**src/rtl/sram_ingress_framer.sv**
```systemverilog
// Packet ingress buffer: validates a length header, stores header plus payload in a circular
// SRAM, and exposes only fully received packets to a first-word-fall-through read port.
module sram_ingress_framer #(
    parameter int unsigned DATA_W = 64,
    parameter int unsigned DEPTH  = 32,
    parameter int unsigned LEN_W  = 7
) (
    input  logic                      clk,
    input  logic                      rst_n,
    input  logic                      wr_sop,
    input  logic                      wr_vld,
    input  logic                      wr_eop,
    input  logic [DATA_W-1:0]         wr_data,
    input  logic                      out_ready,
    output logic                      out_vld,
    output logic                      out_sop,
    output logic                      out_eop,
    output logic [DATA_W-1:0]         out_data,
    output logic                      err_drop,
    output logic [7:0]                drop_cnt,
    output logic [$clog2(DEPTH):0]    free_words
);

    localparam int unsigned AW = $clog2(DEPTH);
    localparam int unsigned PW = AW + 1;

    typedef enum logic [1:0] {StIdle, StHdr, StPay, StDrop} state_t;

    state_t            state_q;
    logic [PW-1:0]     wr_ptr_q, commit_ptr_q, rd_ptr_q;
    logic [LEN_W-1:0]  pay_len_q, pay_cnt_q, rd_cnt_q;
    logic              pay_ovf_q;
    logic              err_drop_q;
    logic [7:0]        drop_cnt_q;

    logic [DATA_W-1:0] mem [DEPTH];

    logic [LEN_W-1:0]  hdr_len;
    logic [PW-1:0]     fill;
    logic              word_in;
    logic              hdr_ok;
    logic              pay_ok;
    logic              mem_we;
    logic              drop_evt;
    logic              rd_xfer;
    logic [DATA_W-1:0] rd_word;

    always_comb begin
        hdr_len    = wr_data[7 +: LEN_W];
        fill       = wr_ptr_q - rd_ptr_q;
        free_words = PW'(DEPTH) - fill;
        // A plain data word: sop and eop cycles never carry payload.
        word_in    = wr_vld && !wr_sop && !wr_eop;
        // Whole packet must fit at header time, so PAY can never overrun the reader.
        hdr_ok     = (hdr_len != '0) && (32'(hdr_len) <= DEPTH - 1)
                     && (32'(hdr_len) + 32'd1 <= 32'(free_words));
        pay_ok     = !pay_ovf_q && (pay_cnt_q == pay_len_q);
        mem_we     = ((state_q == StHdr) && word_in && hdr_ok)
                     || ((state_q == StPay) && word_in && (pay_cnt_q != pay_len_q));
        drop_evt   = 1'b0;
        unique case (state_q)
            StHdr:   drop_evt = wr_sop || wr_eop || (wr_vld && !hdr_ok);
            StPay:   drop_evt = wr_sop || (wr_eop && !pay_ok);
            default: drop_evt = 1'b0;
        endcase
    end

    always_comb begin
        rd_word  = mem[rd_ptr_q[AW-1:0]];
        out_vld  = (rd_ptr_q != commit_ptr_q);
        out_data = out_vld ? rd_word : '0;
        out_sop  = out_vld && (rd_cnt_q == '0);
        out_eop  = out_vld && (rd_cnt_q == LEN_W'(1));
        rd_xfer  = out_vld && out_ready;
        err_drop = err_drop_q;
        drop_cnt = drop_cnt_q;
    end

    always_ff @(posedge clk) begin
        if (mem_we) begin
            mem[wr_ptr_q[AW-1:0]] <= wr_data;
        end
    end

    always_ff @(posedge clk or negedge rst_n) begin
        if (!rst_n) begin
            state_q      <= StIdle;
            wr_ptr_q     <= '0;
            commit_ptr_q <= '0;
            pay_len_q    <= '0;
            pay_cnt_q    <= '0;
            pay_ovf_q    <= 1'b0;
            err_drop_q   <= 1'b0;
            drop_cnt_q   <= '0;
        end else begin
            err_drop_q <= drop_evt;
            if (drop_evt && (drop_cnt_q != 8'hff)) begin
                drop_cnt_q <= drop_cnt_q + 8'd1;
            end
            if (mem_we) begin
                wr_ptr_q <= wr_ptr_q + PW'(1);
            end
            unique case (state_q)
                StIdle: begin
                    if (wr_sop) state_q <= StHdr;
                end
                StHdr: begin
                    if (wr_sop) begin
                        state_q <= StHdr;
                    end else if (wr_eop) begin
                        state_q <= StIdle;
                    end else if (wr_vld) begin
                        state_q   <= hdr_ok ? StPay : StDrop;
                        pay_len_q <= hdr_len;
                        pay_cnt_q <= '0;
                        pay_ovf_q <= 1'b0;
                    end
                end
                StPay: begin
                    if (wr_sop) begin
                        state_q  <= StHdr;
                        wr_ptr_q <= commit_ptr_q;
                    end else if (wr_eop) begin
                        state_q <= StIdle;
                        if (pay_ok) commit_ptr_q <= wr_ptr_q;
                        else        wr_ptr_q     <= commit_ptr_q;
                    end else if (wr_vld) begin
                        if (pay_cnt_q != pay_len_q) pay_cnt_q <= pay_cnt_q + LEN_W'(1);
                        else                        pay_ovf_q <= 1'b1;
                    end
                end
                StDrop: begin
                    // Already counted on entry; a new sop just restarts framing.
                    if (wr_sop)      state_q <= StHdr;
                    else if (wr_eop) state_q <= StIdle;
                end
                default: state_q <= StIdle;
            endcase
        end
    end

    always_ff @(posedge clk or negedge rst_n) begin
        if (!rst_n) begin
            rd_ptr_q <= '0;
            rd_cnt_q <= '0;
        end else if (rd_xfer) begin
            rd_ptr_q <= rd_ptr_q + PW'(1);
            rd_cnt_q <= out_sop ? rd_word[7 +: LEN_W] : rd_cnt_q - LEN_W'(1);
        end
    end

endmodule

```
**config.mk**
```make
export PLATFORM = ihp-sg13g2
export DESIGN_NAME = sram_ingress_framer
export DESIGN_NICKNAME = d
export VERILOG_FILES = /design/src/rtl/sram_ingress_framer.sv
export SDC_FILE = /design/constraint.sdc
export NUM_CORES = 2
export LEC_CHECK = 0
export ABC_AREA = 0
export BUFFER_PORTS_ARGS = -buffer_cell sg13g2_buf_2
export CORE_MARGIN = 25
export CORE_UTILIZATION = 40
export CTS_BUF_LIST = sg13g2_buf_8
export DETAILED_ROUTE_END_ITERATION = 10
export HOLD_SLACK_MARGIN = 0.08
export PLACE_DENSITY = 0.54
export SLEW_MARGIN = 20
export SYNTH_ARGS = -nofsm -noshare
export SYNTH_HDL_FRONTEND = slang
export SYNTH_SLANG_ARGS = --single-unit
export TNS_END_PERCENT = 5
```
**constraint.sdc**
```tcl
create_clock -name clk -period 3 [get_ports clk]
set_input_delay 0.6 -clock clk [delete_from_list [all_inputs] [get_ports clk]]
set_output_delay 0.6 -clock clk [all_outputs]
set_load 0.02 [all_outputs]
```
Word level (Yosys, flattened, before mapping)
Memory sizes are Yosys's and may differ from the RTL's.
Cells that the tools add are included.
{"block": "word_totals", "ff_bits": 51, "latchBits": 0, "mem_bits_rw": 2048, "mem_bits_ro": 0, "inputBits": 70, "out_inout_bits": 82, "wordCells": 110, "memories": 1}
{"name": "mem", "depth": 32, "word_bits": 64, "read_ports": 1, "rd_clocked_by_memory_dff": 0, "wr": 1, "line_no": "36", "source": "logic [DATA_W-1:0] mem [DEPTH];"}
{"block": "classes", "add_sub_neg": 8, "mul": 0, "n_div": 0, "n_lt_le_gt_ge": 2, "eq_ne": 19, "n_shift": 0, "mux": 34, "bitwise": 2, "n_reduce_logical": 34}
{"cell": "$mux 64", "n": 1}
{"cell": "$mux 7", "n": 8}
{"cell": "$mux 6", "n": 5}
{"cell": "$ne 2x2->1 const B", "n": 8}
{"cell": "$reduce_and 8->1", "n": 2}
{"cell": "$logic_and 1x1->1", "n": 15}
{"cell": "$pmux 7 s2", "n": 1}
{"cell": "$add 6x1->6 const B", "n": 2}
{"cell": "$mux 2", "n": 6}
{"cell": "$mux 1", "n": 10}
{"cell": "$add 7x1->8 const B", "n": 1}
{"cell": "$add 8x1->8 const B", "n": 1}
{"cell": "$le 8x6->1", "n": 1}
{"cell": "$ne 8x8->1 const B", "n": 1}
{"cell": "$reduce_and 4->1", "n": 2}
{"cell": "$add 7x1->7 const B", "n": 1}
{"cell": "$eq 7x1->1 const B", "n": 1}
{"cell": "$eq 7x7->1", "n": 1}
{"cell": "$le 7x5->1 const B", "n": 1}
{"cell": "$logic_not 7->1", "n": 1}
{"cell": "$ne 7x7->1", "n": 1}
{"cell": "$reduce_bool 7->1", "n": 1}
{"cell": "$sub 7x1->7 const B", "n": 1}
{"cell": "$ne 6x6->1", "n": 1}
{"cell": "other kinds (16)", "n": 26}

Longest topological paths before layout
{"block": "logic_depth", "depth_word": 11, "ltp_mapped": 19, "ltp_nobuf": 9}

Worst setup path before layout
OpenSTA, ideal clock, no wires.
{"block": "synth_timing", "kind": "input-to-reg", "startpoint": "in wr_data[9]", "endpoint": "mem mem[9][13]", "setup_time_ps": 122, "arrival_ps": 2311, "required_ps": 2878, "path_slack_ps": 567, "cell_stages": 18, "path_buffers": 9, "cell_sequence": "buf_2 -> nand4_1 -> buf_2 -> or3_1 -> buf_1 -> and2_1 -> buf_1 -> or4_1 -> nand3_1 -> a221oi_1 -> a221oi_1 -> buf_8 -> buf_16 -> nand3b_1 -> buf_4 -> buf_8 -> buf_16 -> mux2_1"}
{"block": "synth_via", "elab_chain_len": 7, "elab_cells_between_ends": 10, "cone_classes": "add/sub: 1; order compare: 2; mux: 2; reduce/logical: 5"}
{"element": "start, declared", "line_no": "13", "source": "input logic [DATA_W-1:0] wr_data,"}
{"element": "$add 7x1->8, or another cell as far along", "line_no": "56", "source": "&& (32'(hdr_len) + 32'd1 <= 32'(free_words));"}
{"element": "$le 8x6->1 / $logic_and 1x1->1 (equally long branches)", "line_no": "56, 55"}
{"element": "$logic_and 1x1->1 *", "line_no": "56"}
{"element": "$logic_and 1x1->1 *", "line_no": "58", "source": "mem_we = ((state_q == StHdr) && word_in && hdr_ok)"}
{"element": "$logic_or 1x1->1 *", "line_no": "59", "source": "|| ((state_q == StPay) && word_in && (pay_cnt_q != pay_len_q));"}
{"element": "$mux 1 *", "line_no": "80", "source": "if (mem_we) begin"}
{"element": "$mux 1 (not written as such) *", "line_no": "81", "source": "mem[wr_ptr_q[AW-1:0]] <= wr_data;"}
{"element": "end, declared", "line_no": "36"}
Every way passes the cells marked *; elsewhere a longest branch is shown, timed or not.

Worst setup path in the final report
{"block": "layout_timing", "startpoint": "reg rd_ptr_q[3]", "endpoint": "out out_data[47]"}
{"block": "layout_via", "elab_chain_len": 2, "elab_cells_between_ends": 3, "cone_classes": "eq/ne: 1; mux: 1; memory: 1"}
{"element": "start, declared", "line_no": "30", "source": "logic [PW-1:0] wr_ptr_q, commit_ptr_q, rd_ptr_q;"}
{"element": "start signal, assigned", "line_no": "147", "source": "rd_ptr_q <= rd_ptr_q + PW'(1);"}
{"element": "$mem_v2 32x64 / $ne 6x6->1 (equally long branches)"}
{"element": "$mux 64 *", "line_no": "71", "source": "out_data = out_vld ? rd_word : '0;"}
{"element": "end, declared", "line_no": "18", "source": "output logic [DATA_W-1:0] out_data,"}
Marks and branches as above.

==> impl_results.md <==
* Status: finished, violations left
* Failing checks: fanout limit
* CTS tree: done
* Fin nets at 11,738
* Fill cell count at around 27,000
* Setup TNS at 0 ns
* Fin. max-slew vios at 0
* Setup WS pre-CTS at -0.124 ns
* Die Height at approximately 750 um
* Vias in the first global route at slightly below 80,000
* Synth Instances at about 8,700
* Tapcells at 0
* LEAKAGE at between 15,000 and 20,000 nW
* Fin. Hold Viols at 0
* Slowest-stage cell, CP: mux4_1
* Num ports at about 150
* Max incr delay on CP at 0.32 ns
* Antenna viol nets, final at 0
* CP Launch Type: register
* Critical Path RT at 2.40 ns
* Crit. Startpoint: rd_ptr_q[3]
* First-pass GRT wire length at 740,000 um
* Setup Crit Path Kind: register to output port
* Reg-to-reg setup timing slack at 0.25 ns
* Number of I/O port buffers at around 150
* DP HPWL at a little over 400,000 um
* Total Wirelength at around 540,000 um
* Final clock skew at 0.0246 ns
* Longest Clk Path Bufs at 4
* Data arrival, critical path at approximately 2.2 ns
* Slew @ Worst Pin at approximately 0.76 ns
* Netlist cell types at 39
* Area contributors post-synth: dfrbpq_1, mux4_1, mux2_1, o21ai_1, and2_1
* Reg2Reg Launch Point: wr_ptr_q[0]
* Starting DRT DRC Count at 4,762
* Final Util at 0.467
* Final setup vio count at 0
* Hold path cells at 2
* Yosys warns at 1
* Reg2Reg Depth at 15
* Largest net degree at the start of global routing at 17
* Worst-path cell chain: buf_4 -> buf_2 -> buf_4 -> mux4_1 -> nand2_1 -> a21oi_1 -> buf_2
* Site Rows at about 180
* Hold Startpoint: wr_data[53]
* Sequential cell area fraction in the yosys report at 0.530
* Area occupied by multi-input gates at between 70,000 and 80,000 um2
* Initial Utilization at 0.403
* Maximum clock rate at around 0.36 GHz
* # DRC at 0
* Pwr Total at about 80 mW
* Post-layout min period at 2.80 ns
* Core ar. at between 400,000 and 500,000 um2
* Total track usage at 0.120
* Number of synthesized register bits at 2,099
* Delay-heaviest family, CP: buffers and inverters
* # Max-Cap Violations at 0
* Worst Hold Path EP: mem[15][53]
* Final WS setup at ~0.20 ns
* Share of cells above drive strength 1 at 0.116
* Via density at roughly 6.6
* Pre-Repair DR Iteration Count at 5
* Cell taking the most area after synthesis: dfrbpq_1
* Reg clk slew, reported paths at 0.03 ns
* Crit-path max FO at 8
* Hold Crit Class: input port to register
* Avg Inst Size Synth at about 22 um2
* P per Cell Area at 355 nW/um2
* Routed length per instance at around 46 um
* Buf+Inv Stages, Crit Path at 4
* Synth-to-Final Area Change at 15.8%
* H-tree depth at 6
* Mapped Area at 194,000 um2
* Final period util at 0.932
* Worst vdd ir at between 15 and 20 mV
* Slew headroom at 0.698
* Final weighted congestion in routability-driven placement at 0.480
* Worst-skew pair later-pin latency at 0.56 ns
* Root Buffer: buf_8
* Synth top area share at 0.530
* Via count at approximately 77,000
* Unrepaired setup endpoints after global routing: true
* Antenna violations before repair at 10
* Global route overflow at 0
* Die area at between 500,000 and 600,000 um2
* Die W at between 700 and 800 um
* CP Capture Type: output port
* Clk sink count at 2,099
* R2R Path End: mem[28][54]
* Total area of sequential cells at just over 100,000 um2
* CTS buffer count at 345
* Max-fanout violation count at 1
==> cells by family after synthesis <==
| family | Yosys count | share of synthesized area |
|---|---|---|
| buf+inv | 1171 | 0.0722 |
| simple gates | 1512 | 0.0693 |
| other cells | 1 | 0.0000374 |
| compound gates | 2192 | 0.103 |
| xor+xnor | 34 | 0.00254 |
| flops | 2099 | 0.530 |
| mux | 1684 | 0.223 |
==> sequential cells by signal, summed over array words and instances (netlist names), 2 cells and up <==
register / flops
pay_len_q: 7
state_q: 2
commit_ptr_q: 6
mem: 2048
wr_ptr_q: 6
drop_cnt: 8
pay_cnt_q: 7
rd_ptr_q: 6
rd_cnt_q: 7
==> power breakdown <==
part / switching, mW / internal [mW]
Clock: 7.73 / 9.09
Combinational: 9.60 / 12.6
Sequential: 0.713 / 40.2
==> layout by cell type, fill, tap and decap left out, types with 7 or more instances in the layout <==
cell,count
a21o_1,13
a21oi_1,55
a21oi_2,23
a221oi_1,7
a22oi_1,8
and2_1,1032
buf_1,793
buf_16,42
buf_2,415
buf_4,207
buf_8,643
dfrbpq_1,2097
inv_1,21
mux2_1,1042
mux4_1,640
nand2_1,224
nand2b_1,78
nand3_1,50
nand3b_1,14
nand4_1,8
nor2_1,38
nor2b_1,15
nor3_1,10
nor4_1,9
o21ai_1,2086
tiehi,2048
xnor2_1,22
xor2_1,12
==> per-layer routing <==
layer   track usage  up-vias  routed length [um]
Metal1            -    37388                   -
Metal2        0.268    37347              261000
Metal3        0.212     1873              259000
Metal4      0.00342       44               15700
Metal5     0.000421        -                 816
==> worst max path at each step <==
stage | end | depth (start not counted)
floorplan | mem[9][13] | 18
global placement | mem[27][23] | 15
detailed placement | mem[27][23] | 15
CTS | out_data[25] | 9
global route | out_data[37] | 9
finish | out_data[47] | 7
==> final cells by class <==
type / count / area share
multi-input combinational: 5422 / 0.344
tie: 2048 / 0.0661
inverter: 20 / 0.000500
antenna: 1 / 0.0000242
sequential: 2099 / 0.457
timing repair buffer: 1732 / 0.0930
clock inverter: 6 / 0.000218
clock buffer: 369 / 0.0387
==> what timing repair did <==
action / 4_1_cts / 5_1_grt
gates resized for setup: 294 / 82
setup buffers: 3 / 3
endpoints found under the setup margin: 66 / 194
hold endpoints to repair: 0 / 1
hold buffers: 0 / 1
pin swaps: 0 / 4
==> metrics by stage <==
stage | instances | cell area [um2] | hold slack (ns)
5_1_grt | 11697 | 225000 | 0.110
6_report | 11697 | 225000 | 0.276
3_3_place_gp | 11313 | 214000 | 0.284
2_1_floorplan | 10740 | 209000 | 0.271
3_5_place_dp | 11314 | 214000 | 0.298
4_1_cts | 11692 | 224000 | 0.0826
==> synthesized netlist by cell type <==
cell and count:
dfrbpq_1 2099, buf_1 701, nor4_1 9, and2_1 1032, nand2_1 224, tiehi 1
nor3_2 5, nor2_1 39, mux2_1 1044, or4_1 1, nand3b_1 14, xnor2_1 22
and3_2 1, nand2b_1 79, a221oi_1 7, nor2_2 3, a21o_1 13, inv_1 18
o21ai_1 2086, and3_1 4, xor2_1 12, buf_8 198, and4_1 1, mux4_1 640
or3_1 6, a21oi_1 78, nor2b_1 16, a22oi_1 8, nand3_1 50, nor2b_2 1
nand4_1 8, inv_2 2, nor4_2 2, buf_16 30, buf_4 143, nor3_1 11
nand2b_2 1, buf_2 79, or2_1 5
(Power assumes the default switching activity.)
